===== config.mk =====
export PLATFORM = ihp-sg13g2
export DESIGN_NAME = hazard_stall_controller
export DESIGN_NICKNAME = d
export VERILOG_FILES = /design/src/rtl/hazard_stall_controller.sv
export SDC_FILE = /design/constraint.sdc
export NUM_CORES = 1
export LEC_CHECK = 0
export BUFFER_PORTS_ARGS = -buffer_cell sg13g2_buf_2
export CAP_MARGIN = 25
export CORE_MARGIN = 24
export CORE_UTILIZATION = 43
export CTS_BUF_LIST = sg13g2_buf_16
export DETAILED_ROUTE_END_ITERATION = 8
export GPL_ROUTABILITY_DRIVEN = 0
export PLACE_DENSITY = 0.64
export SLEW_MARGIN = 25
export SYNTH_ARGS = -nofsm -noshare
export SYNTH_HDL_FRONTEND = slang
export SYNTH_SLANG_ARGS = --single-unit

===== constraint.sdc =====
create_clock -name clk -period 2 [get_ports clk]
set_input_delay 0 -clock clk [delete_from_list [all_inputs] [get_ports clk]]
set_output_delay 0 -clock clk [all_outputs]
set_load 0.02 [all_outputs]

===== src/rtl/hazard_stall_controller.sv =====
// rtl/hazard_stall_controller.sv - pipeline stall/bubble/flush/freeze sequencer with perf counters
module hazard_stall_controller #(
    parameter int MEM_LAT = 2,
    parameter int CNT_W   = 16
) (
    input  logic             clk,
    input  logic             rst,
    input  logic             fw_en,
    input  logic [4:0]       id_src1,
    input  logic [4:0]       id_src2,
    input  logic [4:0]       exe_dest,
    input  logic             exe_wb_en,
    input  logic             exe_mem_r_en,
    input  logic [4:0]       mem_dest,
    input  logic             mem_wb_en,
    input  logic             mem_req,
    input  logic             br_taken,
    output logic             freeze_pc,
    output logic             freeze_if_id,
    output logic             bubble_id_exe,
    output logic             flush_if_id,
    output logic             freeze_all,
    output logic             mem_done,
    output logic [CNT_W-1:0] stall_cnt,
    output logic [CNT_W-1:0] flush_cnt
);

    localparam logic ST_RUN  = 1'b0;
    localparam logic ST_WAIT = 1'b1;

    // A zero latency means memory never stalls; otherwise the entry cycle
    // is the first freeze cycle, so WAIT holds for MEM_LAT-1 more.
    localparam bit         HAS_WAIT = (MEM_LAT > 0);
    localparam logic [3:0] LAT_M1   = HAS_WAIT ? 4'(MEM_LAT - 1) : 4'd0;

    localparam logic [CNT_W-1:0] CNT_ONE = {{(CNT_W-1){1'b0}}, 1'b1};
    localparam logic [CNT_W-1:0] CNT_MAX = {CNT_W{1'b1}};

    logic             state_q, state_d;
    logic [3:0]       wcnt_q, wcnt_d;
    logic [CNT_W-1:0] stall_cnt_q, stall_cnt_d;
    logic [CNT_W-1:0] flush_cnt_q, flush_cnt_d;

    logic m1_exe, m2_exe, m1_mem, m2_mem;
    logic hz;

    // Source/destination matches; register 0 never creates a dependency.
    always_comb begin
        m1_exe = (id_src1 == exe_dest) && (id_src1 != 5'd0);
        m2_exe = (id_src2 == exe_dest) && (id_src2 != 5'd0);
        m1_mem = (id_src1 == mem_dest) && (id_src1 != 5'd0);
        m2_mem = (id_src2 == mem_dest) && (id_src2 != 5'd0);
        if (fw_en) begin
            hz = exe_mem_r_en & exe_wb_en & (m1_exe | m2_exe);
        end else begin
            hz = (exe_wb_en & (m1_exe | m2_exe)) | (mem_wb_en & (m1_mem | m2_mem));
        end
    end

    // Per-cycle stage control: memory freeze beats hazard beats branch flush.
    always_comb begin
        freeze_pc     = 1'b0;
        freeze_if_id  = 1'b0;
        bubble_id_exe = 1'b0;
        flush_if_id   = 1'b0;
        freeze_all    = 1'b0;
        mem_done      = 1'b0;
        state_d       = state_q;
        wcnt_d        = wcnt_q;
        case (state_q)
            ST_RUN: begin
                if (mem_req && HAS_WAIT) begin
                    freeze_all = 1'b1;
                    freeze_pc  = 1'b1;
                    state_d    = ST_WAIT;
                    wcnt_d     = LAT_M1;
                end else begin
                    // Only reachable with mem_req when there are no wait states.
                    mem_done = mem_req;
                    if (hz) begin
                        freeze_pc     = 1'b1;
                        freeze_if_id  = 1'b1;
                        bubble_id_exe = 1'b1;
                    end else if (br_taken) begin
                        flush_if_id = 1'b1;
                    end
                end
            end
            ST_WAIT: begin
                if (wcnt_q != 4'd0) begin
                    freeze_all = 1'b1;
                    freeze_pc  = 1'b1;
                    wcnt_d     = wcnt_q - 4'd1;
                end else begin
                    // Release cycle: mem_req still belongs to the finishing access.
                    mem_done = 1'b1;
                    state_d  = ST_RUN;
                    if (hz) begin
                        freeze_pc     = 1'b1;
                        freeze_if_id  = 1'b1;
                        bubble_id_exe = 1'b1;
                    end else if (br_taken) begin
                        flush_if_id = 1'b1;
                    end
                end
            end
            default: begin
                state_d = ST_RUN;
                wcnt_d  = 4'd0;
            end
        endcase
    end

    // Saturating performance counters.
    always_comb begin
        stall_cnt_d = stall_cnt_q;
        flush_cnt_d = flush_cnt_q;
        if (freeze_pc && (stall_cnt_q != CNT_MAX)) begin
            stall_cnt_d = stall_cnt_q + CNT_ONE;
        end
        if (flush_if_id && (flush_cnt_q != CNT_MAX)) begin
            flush_cnt_d = flush_cnt_q + CNT_ONE;
        end
    end

    // State, wait counter and perf counters; everything else is combinational.
    always_ff @(posedge clk) begin
        if (rst) begin
            state_q     <= ST_RUN;
            wcnt_q      <= 4'd0;
            stall_cnt_q <= '0;
            flush_cnt_q <= '0;
        end else begin
            state_q     <= state_d;
            wcnt_q      <= wcnt_d;
            stall_cnt_q <= stall_cnt_d;
            flush_cnt_q <= flush_cnt_d;
        end
    end

    assign stall_cnt = stall_cnt_q;
    assign flush_cnt = flush_cnt_q;

endmodule


After elaboration in Yosys (flattened, before gate mapping):

Cells that the tools add are included.

* register bits: 37
* input port bits: 28
* output and inout port bits: 38
* logic and storage cells: 54

* add/sub/neg operators: 3
* equality and inequality tests: 8
* mux-type cells: 21
* bitwise operators: 8
* reduce and logical (&&, ||, !) cells: 10

Operators with widths (number)
* $add A16 B1 Y16 const B: 2
* $ne A16 B16 Y1 const B: 2
* $eq A5 B5 Y1: 4
* $mux W1: 13
* $pmux W1 S2: 5
* $reduce_bool A5 Y1: 2
* $mux W4: 2
* $pmux W4 S2: 1
* $logic_and A1 B1 Y1: 6
* $and A1 B1 Y1: 4
* $reduce_bool A4 Y1: 1
* $sub A4 B1 Y4 const B: 1
* $or A1 B1 Y1: 3
* $ne A2 B1 Y1 const B: 1
* $ne A2 B2 Y1 const B: 1
* $reduce_and A2 Y1: 1
* $not A1 Y1: 1

Longest topological paths before layout:

Gate-level depths: netlist (run 1).

* word-level depth: 10
* depth in mapped cells: 8
* depth with buffers taken out: 8

Least setup slack after synthesis (run 1):

OpenSTA, ideal clock, no wires.

* path kind: flip-flop to flip-flop
* start: register flush_cnt_q[2], in the netlist flush_cnt[2]
* end: register flush_cnt_q[11], in the netlist flush_cnt[11]
* setup time: 118 ps
* arrival time: 1319 ps
* required time: 1882 ps
* path slack: 563 ps
* stages on the path, launching flop included: 8
* buffers on the path: 0
* clock period less this slack: 1437 ps
* cells stage by stage: dfrbpq_1 -> and4_2 -> and4_1 -> nor2b_2 -> nand3_1 -> nor3_2 -> nand4_1 -> mux2_1

* word-level cells in the longest chain between the ends: 2
* elaborated cells on any way between the ends: 3
* those cells by class: 1 x add/sub; 1 x eq/ne; 1 x reduce/logical

Ends and longest elaborated chain
* start, declared: RTL line 42 `logic [CNT_W-1:0] flush_cnt_q, flush_cnt_d;`
* start signal, assigned: RTL line 137 `flush_cnt_q <= flush_cnt_d;`
* branches (longest 2 deep; another with $add A16 B1 Y16)

Parallel ways; which one is timed is not known.
A chain may end at the register's enable or synchronous reset.

Worst setup path after layout (run 1):

Ends and elaborated chain as after synthesis.

==> results of run 1 <==
## cell usage after synthesis
library cell | instances | area share, %
a21o_1 | 1 | 0.30
a21o_2 | 1 | 0.34
a21oi_1 | 13 | 2.8
a221oi_1 | 7 | 2.4
a22oi_1 | 2 | 0.51
and2_1 | 13 | 2.8
and3_1 | 6 | 1.8
and4_1 | 5 | 1.7
and4_2 | 2 | 0.77
buf_1 | 9 | 1.5
buf_2 | 3 | 0.64
dfrbpq_1 | 37 | 43
inv_1 | 15 | 1.9
mux2_1 | 16 | 6.9
nand2_1 | 18 | 3.1
nand2b_1 | 3 | 0.64
nand3_1 | 9 | 1.9
nand3b_1 | 3 | 0.90
nand4_1 | 6 | 1.5
nor2_1 | 29 | 5.0
nor2b_1 | 17 | 3.7
nor2b_2 | 1 | 0.30
nor3_1 | 13 | 2.8
nor3_2 | 2 | 0.77
nor4_1 | 3 | 0.77
o21ai_1 | 11 | 2.4
or2_1 | 6 | 1.3
or3_1 | 3 | 0.90
tiehi | 1 | 0.17
xnor2_1 | 3 | 1.0
xor2_1 | 16 | 5.5
## final cells by class
cell class	instances	area [µm²]
Clock buffer	9	408
Clock inverter	3	16.3
Fill cell	517	3860
Inverter	15	81.6
Multi-Input combinational cell	209	2230
Sequential cell	37	1810
Tie cell	37	269
Timing Repair Buffer	76	670
## worst min-delay path by stage
stage                     cells past startpoint  slack (ns)       endpoint
after CTS                                     2       0.002  stall_cnt[13]
after global placement                        2        0.17  stall_cnt[13]
after global routing                          2        0.01  stall_cnt[13]
after floorplan                               1         0.1    flush_if_id
after detailed placement                      2        0.18  stall_cnt[13]
final                                         2        0.01  stall_cnt[13]
## power by group through the flow
stage / clock (mW) / sequential [mW] / combinational (mW)
6_report: 0.914 / 1.03 / 0.157
5_1_grt: 0.964 / 1.03 / 0.178
4_1_cts: 0.930 / 1.03 / 0.159
3_5_place_dp: 0 / 1.04 / 0.158
3_3_place_gp: 0 / 1.04 / 0.156
2_1_floorplan: 0 / 1.04 / 0.0935
## metrics by stage
| step | setup slack [ns] | power (mW) | hold slack, ns | instances | cell area [µm²] |
|---|---|---|---|---|---|
| floorplan | 0.563 | 1.13 | 0.0955 | 310 | 4490 |
| global placement | 0.531 | 1.19 | 0.175 | 374 | 5060 |
| detailed placement | 0.512 | 1.19 | 0.182 | 374 | 5060 |
| CTS | 0.496 | 2.12 | 0.00172 | 386 | 5490 |
| global route | 0.354 | 2.17 | 0.0104 | 386 | 5490 |
| finish | 0.503 | 2.10 | 0.0140 | 386 | 5490 |
## cells by family after synthesis
kind of cell | Yosys count
xor gates and xnor gates | 19
buffers and inverters | 27
DFF | 37
AOI/OAI and AO/OA | 35
and+or+nand+nor | 139
other | 1
muxes | 16
## placed cells by master, fill, tap and decap left out
cell type	n
a21o_1	1
a21o_2	1
a21oi_1	13
a221oi_1	7
a22oi_1	2
and2_1	13
and3_1	6
and4_1	5
and4_2	2
buf_1	11
buf_16	9
buf_2	65
dfrbpq_1	37
inv_1	18
mux2_1	16
nand2_1	18
nand2b_1	3
nand3_1	9
nand3b_1	3
nand4_1	6
nor2_1	29
nor2b_1	17
nor2b_2	1
nor3_1	13
nor3_2	2
nor4_1	3
o21ai_1	11
or2_1	6
or3_1	3
tiehi	37
xnor2_1	3
xor2_1	16
## state kept, by name, indices dropped and copies added (netlist names)
| register | flops |
|---|---|
| stall_cnt | 16 |
| flush_cnt | 16 |
| state_q | 1 |
| wcnt_q | 4 |
## worst max-delay path: cells and delay by family (launching register included)
| kind | cells | cell delay (ns) |
|---|---|---|
| muxes | 1 | 0.16 |
| and+or+nand+nor | 6 | 1.02 |
| DFF | 1 | 0.21 |
## routing by layer
layer	GRT usage (%)	vias up	wire length, µm
Metal3	9.12	25	3960
Metal2	14.4	885	4480
Metal1	-	1159	-
Metal5	0	-	17
Metal4	0	2	104
==> results_dict.tcl, run 1 <==
set metrics [dict create \
    core-area_mm2 0.00934 \
    reg2reg_depth 7 \
    synth-simple-area-share_pct 30.7 \
    comb_power_share_pct 7.5 \
    via_per_inst 5.37 \
    final_layout_size_suffix_gt1_share_pct 20.7 \
    cts_buffers 9 \
    synth-compound-area-share_pct 8.72 \
    p_seq_share_pct 49.0 \
    synth_comb_area_leader "simple AND/OR/NAND/NOR gates" \
    rsz0062_at_grt "no" \
    cts-resized-gates 0 \
    ant_nets 0 \
    dieArea_mm2 0.0216 \
    ys_seq_area_share_pct 42.9 \
    cts_buffer_depth 2 \
    ys_types 31 \
    num_vias 2071 \
    crit_path_top_delay_cell "and4_2" \
    internal-power_mw 1.74 \
    port_buffers 65 \
    p_clk_share_pct 43.5 \
    r2r_slack_ns 0.50 \
    cp.arrival_ns 1.54 \
    r2r-end "flush_cnt[11]" \
    tap_cells 0 \
    track_usage_pct 5.72 \
    startpoint "flush_cnt[2]" \
    power_density_mw_per_mm2 383 \
    synth_area_mm2 0.00422 \
    yosysWarnings 1 \
    antennaDiodeCount 0 \
    insertion_delay_ns 0.16 \
    wirelength_mm 8.56 \
    die_y_um 147 \
    initial_core_util_pct 45.2 \
    r2r_start "flush_cnt[2]" \
    period_share_pct 74.8 \
    die_width_um 147 \
    root_buffer "buf_16" \
    max_stage_delay_ns 0.23 \
    io_pins 66 \
    min_path_type "in2reg" \
    path_max_fanout 7 \
    worstPathRequired_ns 2.04 \
    tns_ns 0 \
    nets 413 \
    drv_fanout 0 \
    min_from "rst" \
    synthCells 274 \
    cts_setup_buffers 0 \
    cts.clk_slew.worst_paths_ns 0.02 \
    cap_violations 0 \
    core.rowCount 25 \
    yosys.area_share.xor_xnor_pct 6.53 \
    worstPathCellList "and4_2 -> and4_1 -> nor2b_2 -> nand3_1 -> nor3_2 -> nand4_1 -> mux2_1" \
    start_kind "flop" \
    muxShareOfSynthArea_pct 6.87 \
    grt_max_degree 9 \
    grt_pass1_wl_mm 14.0 \
    report.final.slew_viol_count 0 \
    relSlewSlack_pct 90.7 \
    cts.sink_count 37 \
    post-route-min-period_ns 1.50 \
    ir_drop_uv 5210 \
    tightest_slew_ns 0.234 \
    cts_tree "done" \
    worstSetupEndpoint "flush_cnt[11]" \
    finalSetupViolations 0 \
    outcome "finished clean" \
    grt_overflow 0 \
    hold_viol_final 0 \
    antenna_found_initial 0 \
    routedWlPerCell_um 22.2 \
    avgSynthCellArea_um2 15.4 \
    hpwl_mm 6.86 \
    ys_ff_latch 37 \
    route.detailed.drc 0 \
    utilization_pct 58.7 \
    crit_type "reg2reg" \
    drt_iter0_markers 104 \
    ctsHoldBuffers 0 \
    swShare_pct 17.0 \
    fmax_ghz 0.668 \
    fin_skew_ns 0.00321 \
    htreeDepth 3 \
    p_sw_uw 357 \
    grt_pass1_vias 2195 \
    area_growth_pct 29.9 \
    end_kind "flop" \
    power_leakage_nw 271 \
    first_pass_iters 4 \
]
(Power assumes the default switching activity.)
==> run 2: changes to the inputs <==
--- a/config.mk
+++ b/config.mk
@@ -12,7 +12,7 @@
 export CTS_BUF_LIST = sg13g2_buf_16
 export DETAILED_ROUTE_END_ITERATION = 8
 export GPL_ROUTABILITY_DRIVEN = 0
-export PLACE_DENSITY = 0.64
+export PLACE_DENSITY = 0.67
 export SLEW_MARGIN = 25
 export SYNTH_ARGS = -nofsm -noshare
 export SYNTH_HDL_FRONTEND = slang
==> constraint.sdc (replaced) <==
create_clock -name clk -period 1.37 [get_ports clk]
set_input_delay 0 -clock clk [delete_from_list [all_inputs] [get_ports clk]]
set_output_delay 0 -clock clk [all_outputs]
set_load 0.02 [all_outputs]
==> results_dict.tcl, run 2 (synthesized netlist as in run 1, its figures left out) <==
set metrics [dict create \
    placed_area_mm2 0.00529 \
    die_y_um 147 \
    r2r_start "flush_cnt[3]" \
    tightest_slew_ns 0.206 \
    final_layout_size_suffix_gt1_share_pct 21.6 \
    cp.arrival_ns 1.37 \
    route.detailed.drc 0 \
    cp_num_buf_inv 1 \
    insertion_delay_ns 0.16 \
    die_width_um 147 \
    grt_pass1_wl_mm 14.3 \
    cts.clk_slew.worst_paths_ns 0.02 \
    crit_path_top_delay_cell "and4_2" \
    path_max_fanout 7 \
    finalSetupViolations 0 \
    end_kind "flop" \
    core-area_mm2 0.00934 \
    min_path_type "in2reg" \
    report.final.slew_viol_count 0 \
    hold_viol_final 0 \
    worstPathCellList "and4_2 -> and4_1 -> nor2b_2 -> nand3_1 -> nor3_2 -> buf_8 -> nand4_1 -> mux2_1" \
    post-place-ws_ns -0.0513 \
    fmax_ghz 0.752 \
    period_share_pct 97.0 \
    post-route-min-period_ns 1.33 \
    ir_drop_uv 5730 \
    power_leakage_nw 252 \
    utilization_pct 62.0 \
    routedWlPerCell_um 21.4 \
    ant_nets 0 \
    start_kind "flop" \
    port_buffers 65 \
    nets 445 \
    cts_buffers 9 \
    initial_core_util_pct 45.2 \
    root_buffer "buf_16" \
    grt_pass1_vias 2324 \
    r2r_slack_ns 0.04 \
    num_vias 2246 \
    r2r-end "flush_cnt[11]" \
    cts.sink_count 37 \
    drt_iter0_markers 127 \
    dpl.cell_count 404 \
    outcome "finished clean" \
    power_density_mw_per_mm2 537 \
    grt_max_degree 9 \
    final_cells 422 \
    dieArea_mm2 0.0216 \
    cap_violations 0 \
    crit_type "reg2reg" \
    relSlewSlack_pct 91.8 \
    cts_buffer_depth 2 \
    io_pins 66 \
    antenna_found_initial 0 \
    hpwl_mm 7.50 \
    htreeDepth 3 \
    cts_tree "done" \
    critPathTopFamily "simple AND/OR/NAND/NOR gates" \
    wirelength_mm 9.02 \
    max_stage_delay_ns 0.19 \
    reg2reg_depth 8 \
    area_growth_pct 37.2 \
    antennaDiodeCount 0 \
    via_per_inst 5.32 \
    drv_fanout 0 \
    worstPathRequired_ns 1.41 \
    worstSetupEndpoint "flush_cnt[11]" \
    tns_ns 0 \
    track_usage_pct 5.89 \
    final_common_cell "buf_2" \
    finish.instance_area_mm2 0.00579 \
    fin_skew_ns 0.00341 \
    rsz0062_at_grt "yes" \
    core.rowCount 25 \
    first_pass_iters 4 \
    grt_overflow 0 \
    startpoint "flush_cnt[3]" \
    setup_ws_ns 0.0407 \
    crit_cells 8 \
    tap_cells 0 \
    ctsHoldBuffers 0 \
    final_cell_mix "buf_2 (68), tiehi (37), buf_1 (37)" \
]
[run 2: cell types whose count changed in the layout (fill, tap and decap cells not counted), moves of 2 or more]
cell,delta
buf_1,+26
dfrbpq_1,-4
dfrbpq_2,+4
inv_1,+4
buf_2,+3
buf_8,+2
[run 2: area by class of cell]
type | instances | area [µm²]
multi-input combinational | 209 | 2230
sequential | 37 | 1820
clock inverter | 7 | 38.1
fill | 515 | 3550
clock buffer | 9 | 408
timing repair buffer | 108 | 947
inverter | 15 | 81.6
tie | 37 | 269
[run 2: layer usage]
layer	GRT usage (%)	wire (µm)	vias to the layer above	share of wire (%)
Metal2	14.6	4740	983	53
Metal1	-	-	1231	-
Metal4	0.0635	116	0	1.3
Metal5	0	0	-	0
Metal3	9.50	4160	32	46
[run 2: worst min-delay path: stages]
cell      delay, ns
buf_2          0.09
nand3_1        0.05
a221oi_1       0.07
[run 2: report_power, final]
group | total [mW] | switching (mW) | internal (mW)
Sequential | 1.50 | 0.00680 | 1.49
Clock | 1.35 | 0.379 | 0.968
Combinational | 0.265 | 0.149 | 0.115
Total | 3.11 | 0.535 | 2.57
[run 2: worst min path at each step]
stage,endpoint,depth (start not counted),from
detailed placement,flush_cnt[14],3,br_taken
floorplan,flush_if_id,1,br_taken
finish,flush_cnt[14],3,br_taken
global route,flush_cnt[14],3,br_taken
CTS,flush_cnt[14],3,br_taken
global placement,flush_cnt[14],3,br_taken
[run 2: stage by stage]
stage	hold slack (ns)	power [mW]
after floorplan	0.0955	1.66
final	0.0834	3.11
after global placement	0.243	1.76
after CTS	0.0715	3.12
after global routing	0.0944	3.21
after detailed placement	0.249	1.76
[run 2: repair_timing]
action	4_1_cts	5_1_grt
gates resized for setup	0	6
pin swaps	1	2
endpoints found under the setup margin	4	14
setup buffers	1	1
==> run 3: changes to the inputs <==
--- a/config.mk
+++ b/config.mk
@@ -5,14 +5,15 @@
 export SDC_FILE = /design/constraint.sdc
 export NUM_CORES = 1
 export LEC_CHECK = 0
+export ABC_AREA = 1
 export BUFFER_PORTS_ARGS = -buffer_cell sg13g2_buf_2
 export CAP_MARGIN = 25
-export CORE_MARGIN = 24
+export CORE_MARGIN = 25
 export CORE_UTILIZATION = 43
 export CTS_BUF_LIST = sg13g2_buf_16
 export DETAILED_ROUTE_END_ITERATION = 8
 export GPL_ROUTABILITY_DRIVEN = 0
-export PLACE_DENSITY = 0.67
+export PLACE_DENSITY = 0.66
 export SLEW_MARGIN = 25
 export SYNTH_ARGS = -nofsm -noshare
 export SYNTH_HDL_FRONTEND = slang
==> results_dict.tcl, run 3 <==
set metrics [dict create \
    power_density_mw_per_mm2 504 \
    crit_path_top_delay_cell "dfrbpq_2" \
    die_width_um 149 \
    final_common_cell "buf_2" \
    yosysWarnings 1 \
    post-route-min-period_ns 1.49 \
    cts.sink_count 37 \
    relSlewSlack_pct 91.8 \
    final_cells 494 \
    io_pins 66 \
    final_layout_size_suffix_gt1_share_pct 34.2 \
    hold_slack_ns 0.133 \
    power_leakage_nw 218 \
    synthFlopType "dfrbpq_1" \
    first_pass_iters 4 \
    synth_area_leaders "dfrbpq_1 (43%), nand2_1 (9.3%), a21oi_1 (6.9%)" \
    setup_ws_ns -0.119 \
    root_buffer "buf_16" \
    finalSetupViolations 32 \
    ir_drop_uv 5180 \
    insertion_delay_ns 0.16 \
    period_share_pct 109 \
    track_usage_pct 5.87 \
    hold_viol_final 0 \
    start_kind "flop" \
    end_kind "flop" \
    cp.arrival_ns 1.52 \
    cts_buffer_depth 2 \
    via_per_inst 4.88 \
    dieArea_mm2 0.0223 \
    wirelength_mm 9.56 \
    worstPathRequired_ns 1.40 \
    grt_pass1_vias 2321 \
    core.rowCount 25 \
    nets 518 \
    ys_ff_latch 37 \
    initial_core_util_pct 45.5 \
    grt_overflow 0 \
    drv_fanout 0 \
    netlist.area_leader.share_pct 42.8 \
    htreeDepth 3 \
    area_growth_pct 50.9 \
    total_power_mw 3.22 \
    path_max_fanout 3 \
    ys_seq_area_share_pct 42.8 \
    max_stage_delay_ns 0.18 \
    utilization_pct 68.7 \
    cts.clk_slew.worst_paths_ns 0.02 \
    outcome "finished, violations left" \
    fmax_ghz 0.672 \
    critPathTopFamily "simple AND/OR/NAND/NOR gates" \
    yosys.area.top_type "dfrbpq_1" \
    report.final.slew_viol_count 0 \
    synthCells 304 \
    avgSynthCellArea_um2 13.9 \
    cts_buffers 9 \
    grt_pass1_wl_mm 14.5 \
    drt_iter0_markers 94 \
    ant_nets 0 \
    antennaDiodeCount 0 \
    synth_most_common_cell "nand2_1" \
    worstPathCellList "nand2_2 -> nor3_2 -> nand4_1 -> nor3_2 -> nand3_1 -> buf_1 -> buf_2 -> nor4_2 -> nand2_2 -> nor2_2 -> nor2_1 -> nor2_1" \
    die_y_um 149 \
    rsz0062_at_grt "yes" \
    port_buffers 65 \
    violations "setup timing" \
    tns_ns -2.34 \
    num_vias 2412 \
    cap_violations 0 \
    cp_num_buf_inv 2 \
    dpl.cell_count 443 \
    route.detailed.drc 0 \
    core-area_mm2 0.00930 \
    min_path_type "in2reg" \
    synth_area_mm2 0.00423 \
    crit_type "reg2reg" \
    fill_cells 486 \
    grt_max_degree 9 \
    cts_tree "done" \
    final_cell_mix "buf_2 (72), buf_1 (68), tiehi (37)" \
    hpwl_mm 7.34 \
    ys_types 25 \
    antenna_found_initial 0 \
    fin_skew_ns 0.00405 \
    routedWlPerCell_um 19.4 \
    ys_top_cells_by_count "nand2_1 (54), dfrbpq_1 (37), nor2_1 (35), inv_1 (33), a21oi_1 (32)" \
    tightest_slew_ns 0.206 \
    tap_cells 0 \
]
-- run 3: cell count changes after synthesis, sizes merged, moves of 12 or more --
cell   previous run  this run
a21oi            13        32
inv              15        34
nand3             9        28
and2             13         1
mux2             16         0
nand2            18        61
-- run 3: power by group --
| group | internal (mW) | switching [mW] | total, mW |
|---|---|---|---|
| combinational | 0.154 | 0.199 | 0.353 |
| clock | 0.966 | 0.377 | 1.34 |
| sequential | 1.51 | 0.0141 | 1.53 |
| total | 2.63 | 0.590 | 3.22 |
-- run 3: metrics by stage --
stage | instance area (µm²) | setup WS (ns)
2_1_floorplan | 4550 | -0.133
5_1_grt | 6390 | -0.291
3_5_place_dp | 5410 | -0.137
4_1_cts | 6190 | -0.135
3_3_place_gp | 5410 | -0.125
6_report | 6390 | -0.119
-- run 3: worst paths after layout --
check | startpoint | endpoint | slack [ns] | cells past startpoint
worst max-delay path | flush_cnt[1] | flush_cnt[15] | -0.12 | 12
worst min-delay path | mem_req | wcnt_q[3] | 0.13 | 3
worst max register to register | flush_cnt[1] | flush_cnt[15] | -0.12 | 12
worst min register to register | stall_cnt[15] | stall_cnt[15] | 0.30 | 2
-- run 3: cell type report --
cell class	count	area, µm²	share of cell area, %
repair buffers	149	1320	20.7
tie cells	37	269	4.20
flip-flops and latches	37	1830	28.6
inverters	34	200	3.12
clock inverters	6	32.7	0.511
multi-input cells	222	2330	36.5
clock buffers	9	408	6.39
-- run 3: cell families after synthesis --
group	share of synthesized area, %
DFF	42.8
and+or+nand+nor	31.6
AOI/OAI and AO/OA	8.10
xor gates and xnor gates	9.94
buffers and inverters	7.41
other	0.171
-- run 3: worst min-delay path, delay by kind of cell --
family | cells | cell delay, ns
and+or+nand+nor | 2 | 0.20
buffers and inverters | 1 | 0.06
-- run 3: repair_timing --
item	CTS	global route
resized for setup	24	39
pin swaps	8	14
endpoints found under the setup margin	32	33
setup buffers	28	11
hold endpoints to repair	3	0
hold buffers	1	0
-- run 3: routing by layer --
metal,wire (µm),GRT usage [%],vias to the layer above
Metal1,-,-,1342
Metal2,5650,16.4,1028
Metal3,3700,8.03,42
Metal4,204,0.104,0
Metal5,0,0,-
